$ cat src/rtl/cuckoo_pkg.sv
// Shared definitions for the cuckoo-hash key store: sizes, FSM states and the
// table-1 hash.
package cuckoo_pkg;
    localparam int KEY_W     = 32;
    localparam int IDX_W     = 4;
    localparam int DEPTH     = 1 << IDX_W;
    localparam int MAX_KICKS = 8;

    typedef enum logic [2:0] {
        IDLE,
        LOOKUP,
        EVICT,
        WAIT_T2,
        FAIL
    } state_t;

    // Table-1 index: low nibble folded with bits [11:8].
    function automatic logic [IDX_W-1:0] h1(input logic [KEY_W-1:0] k);
        return k[IDX_W-1:0] ^ k[8 +: IDX_W];
    endfunction
endpackage

$ cat src/rtl/cuckoo_t1_insert_if.sv
// Handshake bundle between the table-1 insert stage and its neighbours
// (key source, table-2 stage, status consumers).
interface cuckoo_t1_insert_if;
    import cuckoo_pkg::*;

    logic             in_valid;
    logic             in_ready;
    logic [KEY_W-1:0] in_key;
    logic             ev_valid;
    logic             ev_ready;
    logic [KEY_W-1:0] ev_key;
    logic             ret_valid;
    logic             ret_ready;
    logic [KEY_W-1:0] ret_key;
    logic             t2_done;
    logic             done_valid;
    logic             fail_valid;
    logic [KEY_W-1:0] fail_key;
    logic [IDX_W:0]   count;
    logic             busy;

    modport slave (
        input  in_valid, in_key, ev_ready, ret_valid, ret_key, t2_done,
        output in_ready, ev_valid, ev_key, ret_ready, done_valid,
               fail_valid, fail_key, count, busy
    );

    modport master (
        output in_valid, in_key, ev_ready, ret_valid, ret_key, t2_done,
        input  in_ready, ev_valid, ev_key, ret_ready, done_valid,
               fail_valid, fail_key, count, busy
    );
endinterface

$ cat src/rtl/cuckoo_t1_table.sv
// Table-1 storage: DEPTH keys with per-entry valid bits, combinational read,
// synchronous write, valid bits cleared asynchronously on rst.
module cuckoo_t1_table
    import cuckoo_pkg::*;
(
    input  logic             clk,
    input  logic             rst,
    input  logic [IDX_W-1:0] rd_idx,
    output logic             rd_valid,
    output logic [KEY_W-1:0] rd_key,
    input  logic             wr_en,
    input  logic [IDX_W-1:0] wr_idx,
    input  logic [KEY_W-1:0] wr_key
);
    logic [KEY_W-1:0] keys [DEPTH];
    logic [DEPTH-1:0] valid;

    assign rd_valid = valid[rd_idx];
    assign rd_key   = keys[rd_idx];

    // Key storage carries no reset; an entry is meaningful only while its valid bit is set.
    always_ff @(posedge clk) begin
        if (wr_en) begin
            keys[wr_idx] <= wr_key;
        end
    end

    always_ff @(posedge clk or posedge rst) begin
        if (rst) begin
            valid <= '0;
        end else if (wr_en) begin
            valid[wr_idx] <= 1'b1;
        end
    end
endmodule

$ cat src/rtl/cuckoo_t1_insert.sv
// Table-1 insertion stage: places keys at h1(key), evicts occupants to table 2
// and re-inserts bounced keys until the chain settles or runs out of kicks.
module cuckoo_t1_insert #(
    parameter int MAX_KICKS = cuckoo_pkg::MAX_KICKS
) (
    input logic                clk,
    input logic                rst,
    cuckoo_t1_insert_if.slave  bus
);
    import cuckoo_pkg::*;

    localparam int KW = $clog2(MAX_KICKS + 1);

    state_t           state;
    logic [KEY_W-1:0] cur_key;
    logic [KW-1:0]    kicks;
    logic [IDX_W-1:0] slot;
    logic             rd_valid;
    logic [KEY_W-1:0] rd_key;
    logic             hit_empty;
    logic             hit_dup;
    logic             can_kick;
    logic             wr_en;
    logic             accept;
    logic             take_ret;

    assign slot      = h1(cur_key);
    assign hit_empty = !rd_valid;
    assign hit_dup   = rd_valid && (rd_key == cur_key);
    assign can_kick  = kicks < KW'(MAX_KICKS);
    assign wr_en     = (state == LOOKUP) && (hit_empty || (!hit_dup && can_kick));
    assign accept    = (state == IDLE) && bus.in_valid && bus.in_ready;
    assign take_ret  = (state == WAIT_T2) && bus.ret_valid;

    cuckoo_t1_table u_table (
        .clk      (clk),
        .rst      (rst),
        .rd_idx   (slot),
        .rd_valid (rd_valid),
        .rd_key   (rd_key),
        .wr_en    (wr_en),
        .wr_idx   (slot),
        .wr_key   (cur_key)
    );

    always_ff @(posedge clk) begin
        if (accept) begin
            cur_key <= bus.in_key;
        end else if (take_ret) begin
            cur_key <= bus.ret_key;
        end
    end

    always_ff @(posedge clk or posedge rst) begin
        if (rst) begin
            state          <= IDLE;
            kicks          <= '0;
            bus.in_ready   <= 1'b0;
            bus.ev_valid   <= 1'b0;
            bus.ev_key     <= '0;
            bus.ret_ready  <= 1'b0;
            bus.done_valid <= 1'b0;
            bus.fail_valid <= 1'b0;
            bus.fail_key   <= '0;
            bus.count      <= '0;
            bus.busy       <= 1'b0;
        end else begin
            bus.done_valid <= 1'b0;
            bus.fail_valid <= 1'b0;
            case (state)
                IDLE: begin
                    if (accept) begin
                        kicks        <= '0;
                        bus.in_ready <= 1'b0;
                        bus.busy     <= 1'b1;
                        state        <= LOOKUP;
                    end else begin
                        bus.in_ready <= 1'b1;
                    end
                end
                LOOKUP: begin
                    if (hit_empty || hit_dup) begin
                        if (hit_empty && (bus.count < (IDX_W+1)'(DEPTH))) begin
                            bus.count <= bus.count + 1'b1;
                        end
                        bus.done_valid <= 1'b1;
                        bus.in_ready   <= 1'b1;
                        bus.busy       <= 1'b0;
                        state          <= IDLE;
                    end else if (can_kick) begin
                        bus.ev_key   <= rd_key;
                        bus.ev_valid <= 1'b1;
                        kicks        <= kicks + KW'(1);
                        state        <= EVICT;
                    end else begin
                        bus.fail_key   <= cur_key;
                        bus.fail_valid <= 1'b1;
                        state          <= FAIL;
                    end
                end
                EVICT: begin
                    if (bus.ev_ready) begin
                        bus.ev_valid  <= 1'b0;
                        bus.ret_ready <= 1'b1;
                        state         <= WAIT_T2;
                    end
                end
                WAIT_T2: begin
                    // A bounce takes priority over a simultaneous t2_done.
                    if (bus.ret_valid) begin
                        bus.ret_ready <= 1'b0;
                        state         <= LOOKUP;
                    end else if (bus.t2_done) begin
                        bus.ret_ready  <= 1'b0;
                        bus.done_valid <= 1'b1;
                        bus.in_ready   <= 1'b1;
                        bus.busy       <= 1'b0;
                        state          <= IDLE;
                    end
                end
                FAIL: begin
                    bus.in_ready <= 1'b1;
                    bus.busy     <= 1'b0;
                    state        <= IDLE;
                end
                default: begin
                    state <= IDLE;
                end
            endcase
        end
    end
endmodule

$ cat src/flat_wrapper.sv
// flat-port wrapper written by rule: the top's interface ports become plain ports
module cuckoo_t1_insert_flat import cuckoo_pkg::*;
#(
    parameter int MAX_KICKS = cuckoo_pkg::MAX_KICKS
)
  (clk, rst, bus_in_valid, bus_in_key, bus_ev_ready, bus_ret_valid, bus_ret_key, bus_t2_done, bus_in_ready, bus_ev_valid, bus_ev_key, bus_ret_ready, bus_done_valid, bus_fail_valid, bus_fail_key, bus_count, bus_busy);
  cuckoo_t1_insert_if bus_i ();
  input logic clk;
  input logic rst;
  input wire logic [$bits(bus_i.in_valid)-1:0] bus_in_valid;
  input wire logic [$bits(bus_i.in_key)-1:0] bus_in_key;
  input wire logic [$bits(bus_i.ev_ready)-1:0] bus_ev_ready;
  input wire logic [$bits(bus_i.ret_valid)-1:0] bus_ret_valid;
  input wire logic [$bits(bus_i.ret_key)-1:0] bus_ret_key;
  input wire logic [$bits(bus_i.t2_done)-1:0] bus_t2_done;
  output wire logic [$bits(bus_i.in_ready)-1:0] bus_in_ready;
  output wire logic [$bits(bus_i.ev_valid)-1:0] bus_ev_valid;
  output wire logic [$bits(bus_i.ev_key)-1:0] bus_ev_key;
  output wire logic [$bits(bus_i.ret_ready)-1:0] bus_ret_ready;
  output wire logic [$bits(bus_i.done_valid)-1:0] bus_done_valid;
  output wire logic [$bits(bus_i.fail_valid)-1:0] bus_fail_valid;
  output wire logic [$bits(bus_i.fail_key)-1:0] bus_fail_key;
  output wire logic [$bits(bus_i.count)-1:0] bus_count;
  output wire logic [$bits(bus_i.busy)-1:0] bus_busy;
  assign bus_i.in_valid = bus_in_valid;
  assign bus_i.in_key = bus_in_key;
  assign bus_i.ev_ready = bus_ev_ready;
  assign bus_i.ret_valid = bus_ret_valid;
  assign bus_i.ret_key = bus_ret_key;
  assign bus_i.t2_done = bus_t2_done;
  assign bus_in_ready = bus_i.in_ready;
  assign bus_ev_valid = bus_i.ev_valid;
  assign bus_ev_key = bus_i.ev_key;
  assign bus_ret_ready = bus_i.ret_ready;
  assign bus_done_valid = bus_i.done_valid;
  assign bus_fail_valid = bus_i.fail_valid;
  assign bus_fail_key = bus_i.fail_key;
  assign bus_count = bus_i.count;
  assign bus_busy = bus_i.busy;
  cuckoo_t1_insert #(.MAX_KICKS(MAX_KICKS)) u_core (.clk(clk), .rst(rst), .bus(bus_i));
endmodule
$ cat config.mk
export PLATFORM = ihp-sg13g2
export DESIGN_NAME = cuckoo_t1_insert_flat
export DESIGN_NICKNAME = d
export VERILOG_FILES = /design/src/rtl/cuckoo_pkg.sv /design/src/rtl/cuckoo_t1_insert_if.sv /design/src/rtl/cuckoo_t1_table.sv /design/src/rtl/cuckoo_t1_insert.sv /design/src/flat_wrapper.sv
export SDC_FILE = /design/constraint.sdc
export NUM_CORES = 1
export LEC_CHECK = 0
export BUFFER_PORTS_ARGS = -buffer_cell sg13g2_buf_2
export CAP_MARGIN = 10
export CELL_PAD_IN_SITES_DETAIL_PLACEMENT = 0
export CELL_PAD_IN_SITES_GLOBAL_PLACEMENT = 1
export CORE_MARGIN = 18
export CORE_UTILIZATION = 50
export CTS_CLUSTER_SIZE = 5
export DETAILED_ROUTE_END_ITERATION = 6
export HOLD_SLACK_MARGIN = 0.05
export PLACE_DENSITY_LB_ADDON = 0.3
export SLEW_MARGIN = 10
export SYNTH_ARGS = -nofsm -noshare
export SYNTH_HDL_FRONTEND = slang
export SYNTH_SLANG_ARGS = --single-unit
$ cat constraint.sdc
create_clock -name clk -period 3.45 [get_ports clk]
set_input_delay 0.69 -clock clk [delete_from_list [all_inputs] [get_ports clk]]
set_output_delay 0.69 -clock clk [all_outputs]
set_load 0.01 [all_outputs]
# ---- Word-level counts from Yosys, hierarchy flattened
# Memory sizes are Yosys's and may differ from the RTL's.
# Index checks and enable logic that the tools add are counted.
dict set report word_totals {
  ram_bits 512
  rom_bits 0
  n_memories 1
  register_bits 130
  out_inout_bits 75
  latch_bits 0
}
dict set report classes {
  multipliers 0
  magnitude_cmp 4
  n_shift 0
  div 0
  bitwise_logic 4
  n_eq_ne 13
  n_reduce_logical 27
  add_sub_neg 2
  muxes 43
}
# name words word_bits read_ports rd_ports_with_merged_regs write_ports line
set memory_table {}
lappend memory_table {u_core.u_table.keys 16 32 1 0 1 cuckoo_t1_table.sv:15} ;# logic [KEY_W-1:0] keys [DEPTH];
# operator count
set op_table {}
lappend op_table {{32-bit 2-to-1 mux} 2}
lappend op_table {{32-bit equality test} 1}
lappend op_table {{1-bit 2-to-1 mux} 23}
lappend op_table {{3-bit 2-to-1 mux} 6}
lappend op_table {{16-bit OR} 1}
lappend op_table {{3-bit AND reduction} 5}
lappend op_table {{4-bit 2-to-1 mux} 3}
lappend op_table {{3-bit case mux with 4 select lines} 1}
lappend op_table {{4-bit AND reduction} 3}
lappend op_table {{2-bit inequality test (second input constant)} 5}
lappend op_table {{1-bit logical AND} 8}
lappend op_table {{1-bit case mux with 4 select lines} 2}
lappend op_table {{4-bit case mux with 2 select lines} 1}
lappend op_table {{2-bit nonzero test} 4}
lappend op_table {{3-bit by 2-bit equality test with 1-bit output (second input constant)} 2}
lappend op_table {{1-bit case mux with 2 select lines} 3}
lappend op_table {{5-bit by 1-bit adder with 5-bit output (second input constant)} 1}
lappend op_table {{4-bit by 5-bit less-than comparator with 1-bit output (second input constant)} 1}
lappend op_table {{5-bit less-than comparator (second input constant)} 1}
lappend op_table {{5-bit AND reduction} 1}
lappend op_table {{4-bit by 1-bit adder with 4-bit output (second input constant)} 1}
lappend op_table {{1-bit binary-select mux with 4-bit select} 1}
lappend op_table {{1-bit demux with 4-bit select} 1}
lappend op_table {{4-bit by 1-bit greater-or-equal comparator with 1-bit output (second input constant)} 1}
lappend op_table {{other kinds (11)} 15}

# ---- Depth between registers and ports, before layout
# Gate-level depths: netlist (run 1).
dict set report logic_depth {
  depth_word 10
  mapped_depth 19
}

# ---- Modules after synthesis
# A second synthesis (run 1) with hierarchy kept.
dict set report unflattened {
  hier_cells 1960
  area_unflattened_um2 54618.1
}
# module cells_per_inst area_each_um2 instances
set modules_own_cells {}
lappend modules_own_cells {cuckoo_t1_table 1497 44927.5 1}
lappend modules_own_cells {cuckoo_t1_insert 463 9690.6 1}

# ---- Worst setup path before layout (run 1)
# Ideal clock, no wire load.
dict set report synth_path {
  path_kind {register -> register}
  start {register u_core.cur_key[0]}
  end {memory u_core.u_table.keys[13][2]}
  path_buffers 7
  setup_slack_ns 1.045
  arrival_ns 2.286
  path_stages_with_launch 19
  setup_time_ns 0.119
  path_cell_list {dfrbpq_1 > buf_8 > xor2_1 > buf_8 > buf_8 > mux4_1 > a22oi_1 > nand3_1 > xnor2_1 > nor4_2 > nand4_1 > nor4_2 > o21ai_1 > buf_4 > buf_16 > and4_1 > buf_8 > buf_16 > mux2_1}
}
dict set report synth_between {
  elab_chain_cells 10
  elab_cells_between_ends 13
  cone_classes {eq/ne: 1; mux: 4; bitwise: 1; reduce/logical: 6; memory: 1}
}
# item line
set synth_rtl {}
lappend synth_rtl {{from (decl)} cuckoo_t1_insert.sv:15} ;# logic [KEY_W-1:0] cur_key;
lappend synth_rtl {{from (signal assigned)} cuckoo_t1_insert.sv:48} ;# cur_key <= bus.in_key;
lappend synth_rtl {{from (signal assigned)} cuckoo_t1_insert.sv:50} ;# cur_key <= bus.ret_key;
lappend synth_rtl {{4-bit bitwise XOR} cuckoo_pkg.sv:19} ;# return k[IDX_W-1:0] ^ k[8 +: IDX_W];
lappend synth_rtl {{memory read 16 x 32 bit or 1-bit binary-select mux with 4-bit select (tied branches)} -}
lappend synth_rtl {{32-bit equality test or 1-bit 2-to-1 mux (tied branches)} {cuckoo_t1_insert.sv:29, cuckoo_t1_table.sv:18}}
lappend synth_rtl {{1-bit logical AND} cuckoo_t1_insert.sv:29} ;# assign hit_dup = rd_valid && (rd_key == cur_key);
lappend synth_rtl {{1-bit logical NOT} cuckoo_t1_insert.sv:31} ;# assign wr_en = (state == LOOKUP) && (hit_empty || (!hit_dup && can_kick));
lappend synth_rtl {{1-bit logical AND} cuckoo_t1_insert.sv:31}
lappend synth_rtl {{1-bit logical OR} cuckoo_t1_insert.sv:31}
lappend synth_rtl {{1-bit logical AND} cuckoo_t1_insert.sv:31}
lappend synth_rtl {{1-bit 2-to-1 mux} cuckoo_t1_table.sv:23} ;# if (wr_en) begin
lappend synth_rtl {{1-bit 2-to-1 mux (implied by the code)} cuckoo_t1_table.sv:24} ;# keys[wr_idx] <= wr_key;
lappend synth_rtl {{to (decl)} cuckoo_t1_table.sv:15}
# Several ways; a longest one is shown, not always the timed one. The select of a mux whose other input is x is not followed.

# ---- Final worst setup path (run 1)
dict set report layout_path {
  start {register u_core.cur_key[1]}
  end {memory u_core.u_table.keys[12][30]}
}
# The elaborated chain is that of the path after synthesis.

==> results of run 1 <==
power groups by stage:
stage | clock network, mW | registers (mW) | logic, mW
global placement | 0 | 16.0 | 13.2
floorplan | 0 | 15.5 | 9.84
CTS | 10.5 | 16.1 | 13.5
global route | 10.8 | 16.3 | 14.6
detailed placement | 0 | 16.2 | 13.3
finish | 10.4 | 16.1 | 13.7
layout by cell type, fill, tap and decap left out, types with 3 or more instances in the layout:
cell type	n
xnor2_1	15
xor2_1	28
nor3_2	4
nor3_1	5
buf_1	208
a21oi_1	60
tiehi	544
buf_4	35
nand3_1	29
and4_2	6
and4_1	3
nand2b_1	12
mux2_1	682
nor4_2	7
mux4_1	89
buf_8	84
buf_2	206
or2_1	11
and2_1	29
inv_1	9
nand2_1	41
nand4_1	18
a22oi_1	70
dfrbpq_2	3
nor2_1	44
dfrbpq_1	639
o21ai_1	17
buf_16	198
synth_stat cells:
library cell / n
nor2b_1: 2
tiehi: 1
nand3b_1: 1
mux4_1: 89
o21ai_1: 17
a21oi_1: 60
buf_1: 87
buf_8: 63
nand2_1: 41
nand3_1: 29
nand4_1: 18
xnor2_1: 15
buf_16: 32
inv_1: 9
and2_1: 29
nor4_2: 6
nor3_2: 3
or4_1: 1
buf_4: 32
xor2_1: 28
nor2_1: 44
and3_1: 2
mux2_1: 682
dfrbpq_1: 642
and4_1: 3
or2_1: 11
buf_2: 9
and4_2: 6
nor4_1: 3
nand2b_1: 12
nor3_1: 6
a22oi_1: 70
inv_2: 1
layer usage:
layer	track usage, %	vias to the layer above	wire, µm
Metal5	0	-	0
Metal4	0.0247	0	1870
Metal3	18.5	286	53500
Metal2	27.1	8965	62800
Metal1	-	9647	-
kinds of logic after synthesis:
logic type,count (synthesis),synth area share [%]
mux,771,28.4
simple gates,217,3.65
other cells,1,0.0131
xor+xnor,43,1.12
compound gates,147,2.63
buf+inv,233,7.52
flops,642,56.7
sequential cells by signal (all words and copies together) (netlist names):
register and cells:
u_core.u_table.keys 512, u_core.bus.ev_key 32, u_core.bus.fail_key 32, u_core.cur_key 32, u_core.u_table.valid 16, u_core.bus.count 5
u_core.kicks 4, u_core.state 3, u_core.bus.busy 1, u_core.bus.done_valid 1, u_core.bus.ev_valid 1, u_core.bus.fail_valid 1
u_core.bus.in_ready 1, u_core.bus.ret_ready 1
worst max-delay path, cell delays in order, from the launching register on:
cell      delay, ns
dfrbpq_2       0.26
xor2_1         0.16
buf_2          0.13
buf_8          0.08
buf_2          0.17
buf_8          0.14
buf_1          0.13
mux2_1         0.18
a22oi_1        0.08
nand3_1        0.20
xor2_1         0.22
nor4_2         0.12
nand4_1        0.17
nor4_2         0.19
o21ai_1        0.17
buf_2          0.15
and4_2         0.22
buf_4          0.13
buf_8          0.09
mux2_1         0.13
layout make-up:
type	instances	area (µm²)	share of cell area [%]
sequential	642	31500	44.8
multi-input combinational	1178	19900	28.3
clock buffer	180	8140	11.6
timing repair buffer	551	6710	9.55
tie	544	3950	5.62
inverter	10	56.2	0.0801
repair_timing:
action / CTS / global route
pin swaps: 6 / 25
resized for setup: 7 / 20
endpoints found under the setup margin: 590 / 588
setup buffers: 10 / 29
metrics by stage:
stage / hold slack, ns / power, mW
2_1_floorplan: 0.263 / 25.3
3_3_place_gp: 0.272 / 29.2
3_5_place_dp: 0.276 / 29.5
4_1_cts: 0.281 / 40.1
5_1_grt: 0.294 / 41.7
6_report: 0.284 / 40.2
final timing paths:
check | from | to | slack (ns) | cells past startpoint
worst min-delay path | u_core.u_table.valid[11] | u_core.u_table.valid[11] | 0.28 | 1
worst max-delay path | u_core.cur_key[1] | u_core.u_table.keys[12][30] | 0.18 | 19
worst max register to register | u_core.cur_key[1] | u_core.u_table.keys[12][30] | 0.18 | 19
max in group asynchronous | rst | u_core.u_table.valid[0] | 2.00 | 4
worst min register to register | u_core.u_table.valid[11] | u_core.u_table.valid[11] | 0.28 | 1
min in group asynchronous | rst | u_core.bus.fail_key[27] | 0.88 | 2
==> results.yml, run 1 <==
setup_path:
  worstPathArrival_ns: 3.55
  cp_max_fo: 8
  cp-start-kind: "flip-flop"
  required_ns: 3.73
  worstSetupEndpointType: "flip-flop"
  worstSetupPathType: "flip-flop to flip-flop"
clocking:
  cts_tree: "built"
  path_clk_slew_ns: 0.02
  cts_root_buf: "buf_16"
  htree_levels: 5
  clk_latency_ns: 0.41
  clk_path_buf_depth: 4
  postCtsHoldBufs: 0
  cts_made_buffers: 178
  clock-sinks: 642
route:
  post_drt_wl_per_cell_um: 38.1
  routed_wl_um: 118000
  ant_nets: 0
  routed_via_density: 6.09
  num_vias: 18900
  dr.pass1.iters: 5
  drcViolationCount: 0
  drt_iter0_markers: 909
pwr:
  clockPowerShare_pct: 26.0
  comb_power_share_pct: 34.0
  peakVddDrop_uv: 11800
  p_switching_mw: 10.6
  power_density_nw_per_um2: 573
  internal_power_mw: 29.5
  seqPwrFrac_pct: 40.0
  swShare_pct: 26.5
  power_leakage_nw: 3110
layout:
  antenna_cells: 0
  design_area_um2: 70200
  drive_above_1_share_pct: 17.5
  instances_no_fill: 3105
  fill_cells: 4825
  fin_util_pct: 64.2
  syn_to_final_growth_pct: 26.5
  final_nets: 3175
global_routing:
  overflow: 0
  grt_first_pass_wirelength_um: 172000
  antenna_found_initial: 0
  grt_max_degree: 17
  track_usage_pct: 11.2
  grt_pass1_vias: 20600
worst_hold_path:
  hold_path.class: "flip-flop to flip-flop"
place:
  finalWeightedCongestion: 0.502
  hpwl_um: 88900
  dp_cells: 2886
  place_ws_ns: -0.246
  port_buffers: 144
  placed_cell_area_um2: 61600
floorplan:
  die_x_um: 369
  dieArea_um2: 136000
  fp.dieH_um: 369
  rows: 87
  start_util_pct: 50.7
  core_um2: 109000
  ios: 145
  taps: 0
logic_synthesis:
  ys_seq_elements: 642
  yosysTopAreaCellShare_pct: 56.7
  yosysWarnings: 1
  ys_types: 33
  yosysTopAreaCell: "dfrbpq_1"
  ys_top_cells_by_area: "dfrbpq_1 (57%), mux2_1 (22%), mux4_1 (6.1%), buf_8 (2.7%), buf_16 (2.6%)"
  avgSynthCellArea_um2: 27.0
  ys_seq_area_share_pct: 56.7
  syn_area_um2: 55500
  syn_inst: 2054
timing:
  setup_viol: 0
  slew_viol_final: 0
  slew_headroom_pct: 81.7
  hold_violations: 0
  drv_fanout: 1
  fin_crit_sh_pct: 94.8
  fin_skew_ns: 0.0220
  worstMarginPinSlew_ns: 0.459
  max_freq_mhz: 306
  setup_ws_ns: 0.181
  post-route-min-period_ns: 3.27
  fin_setup_tns_ns: 0
run_status:
  failed_checks: "max-fanout violations"
  outcome: "finished with violations"
run:
  max_cap_violations: 0
(Power assumes the default switching activity.)
==> inputs of run 2 (changes only) <==
Settings changed: CORE_UTILIZATION 50 to 40.
==> run 2 against run 1 <==
  * The run still ends with max-fanout violations unresolved
  * Clock skew fell by 0.0097 ns
  * Critical path type unchanged
  * Final cell count fell by 0.87%
  * Global-route usage fell by 1.8 points
  * Largest power group unchanged
  * Flip-flop and latch count did not move
==> results.yml, run 2 (synthesis gave the netlist of run 1 again) <==
floorplan:
  rows: 98
  taps: 0
  start_util_pct: 40.3
  ios: 145
  fp.dieH_um: 409
  die_x_um: 409
  dieArea_um2: 167000
  core_um2: 138000
clocking:
  cts_made_buffers: 178
  path_clk_slew_ns: 0.02
  clock-sinks: 642
  clk_path_buf_depth: 4
  htree_levels: 5
  postCtsHoldBufs: 0
  cts_root_buf: "buf_16"
  cts_tree: "built"
  clk_latency_ns: 0.40
global_routing:
  antenna_found_initial: 0
  grt_first_pass_wirelength_um: 174000
  grt_pass1_vias: 20500
  grt_max_degree: 17
  track_usage_pct: 9.40
  overflow: 0
timing:
  slew_viol_final: 0
  hold_violations: 0
  setup_viol: 0
  fin_crit_sh_pct: 93.4
  worstMarginPinSlew_ns: 0.521
  max_freq_mhz: 310
  drv_fanout: 1
  post-route-min-period_ns: 3.22
  fin_skew_ns: 0.0123
  slew_headroom_pct: 79.2
pwr:
  comb_power_share_pct: 33.6
  internal_power_mw: 29.4
  p_switching_mw: 10.7
  seqPwrFrac_pct: 40.3
  power_density_nw_per_um2: 574
  power_leakage_nw: 4870
  peakVddDrop_uv: 22600
  clockPowerShare_pct: 26.1
  swShare_pct: 26.6
layout:
  regMostFlops: "u_core.u_table.keys"
  syn_to_final_growth_pct: 25.6
  instances_no_fill: 3078
  fill_cells: 7192
  antenna_cells: 0
  final_nets: 3148
  final_common_cell: "mux2_1"
  fin_util_pct: 50.6
  final_cell_mix: "mux2_1 (682), dfrbpq_1 (639), tiehi (544)"
  drive_above_1_share_pct: 17.0
  largest_reg_flops: 512
run_status:
  failed_checks: "max-fanout violations"
  outcome: "finished with violations"
run:
  max_cap_violations: 0
place:
  dp_cells: 2877
  port_buffers: 144
  finalWeightedCongestion: 0.472
  hpwl_um: 91200
setup_path:
  worstPathArrival_ns: 3.50
  cpMostUsedCell: "buf_4"
  slowest_stage: "dfrbpq_2"
  worstSetupPathType: "flip-flop to flip-flop"
  worstSetupEndpointType: "flip-flop"
  cp_max_fo: 8
  required_ns: 3.73
  slowest_delay_ns: 0.27
  cp-start-kind: "flip-flop"
  crit_path_cell_trace: "xor2_1 > buf_2 > buf_8 > buf_4 > buf_2 > mux2_1 > a22oi_1 > nand3_1 > xor2_1 > nor4_2 > nand4_1 > nor4_2 > o21ai_1 > buf_4 > buf_1 > and4_1 > buf_4 > buf_4 > mux2_1"
route:
  drcViolationCount: 0
  routed_wl_um: 122000
  drt_iter0_markers: 901
  num_vias: 18700
  ant_nets: 0
  routed_via_density: 6.06
  post_drt_wl_per_cell_um: 39.5
  dr.pass1.iters: 5
worst_hold_path:
  hold_path.class: "flip-flop to flip-flop"
run 2: cell type report:
| cell class | instances | area, µm² | area share, % |
|---|---|---|---|
| timing repair buffer | 524 | 6210 | 8.91 |
| inverter | 10 | 56.2 | 0.0807 |
| sequential | 642 | 31500 | 45.1 |
| clock buffer | 180 | 8140 | 11.7 |
| multi-input combinational | 1178 | 19900 | 28.5 |
| tie | 544 | 3950 | 5.66 |
run 2: worst paths after layout:
kind	to	depth (start not counted)	slack, ns	startpoint
max	u_core.u_table.keys[1][29]	19	0.23	u_core.cur_key[1]
min	u_core.u_table.valid[10]	1	0.28	u_core.u_table.valid[10]
max reg2reg	u_core.u_table.keys[1][29]	19	0.23	u_core.cur_key[1]
min reg2reg	u_core.u_table.valid[10]	1	0.28	u_core.u_table.valid[10]
max in group asynchronous	u_core.kicks[3]	5	1.83	rst
min in group asynchronous	u_core.bus.ev_key[28]	2	0.90	rst
run 2: power by group through the flow:
stage          clock network (mW)  logic [mW]  registers, mW
2_1_floorplan                   0        9.84           15.5
3_3_place_gp                    0        13.1           16.1
3_5_place_dp                    0        13.2           16.2
4_1_cts                      10.5        13.3           16.2
5_1_grt                      10.8        14.4           16.4
6_report                     10.5        13.4           16.1
run 2: through the flow:
step / TNS (ns) / total power, mW / instance area, µm² / setup slack (ns) / hold slack, ns
2_1_floorplan: 0 / 25.3 / 59400 / 0.864 / 0.263
3_3_place_gp: -41.42 / 29.2 / 61300 / -0.131 / 0.273
3_5_place_dp: -72.41 / 29.4 / 61300 / -0.194 / 0.276
4_1_cts: 0 / 40.0 / 69400 / 0.00295 / 0.282
5_1_grt: -0.254 / 41.6 / 69700 / -0.0225 / 0.293
6_report: 0 / 40.0 / 69700 / 0.229 / 0.281
run 2: worst max-delay path: cells and delay by family, from the launching register on:
| kind | cells | cell delay (ns) |
|---|---|---|
| muxes | 2 | 0.35 |
| buffers and inverters | 8 | 0.98 |
| AOI/OAI and AO/OA | 2 | 0.23 |
| xor gates and xnor gates | 2 | 0.37 |
| DFF | 1 | 0.27 |
| and+or+nand+nor | 5 | 0.89 |
run 2: timing repair:
action | CTS | global route
pin swaps | 2 | 14
setup buffers | 0 | 21
hold endpoints to repair | 0 | 0
setup endpoints to repair | 586 | 596
gates resized for setup | 4 | 19
run 2: layer usage:
metal | vias to the layer above | GRT usage (%) | wire [µm]
Metal5 | - | 0 | 3
Metal3 | 216 | 16.0 | 57000
Metal4 | 2 | 0.170 | 1750
Metal1 | 9593 | - | -
Metal2 | 8854 | 21.9 | 63000
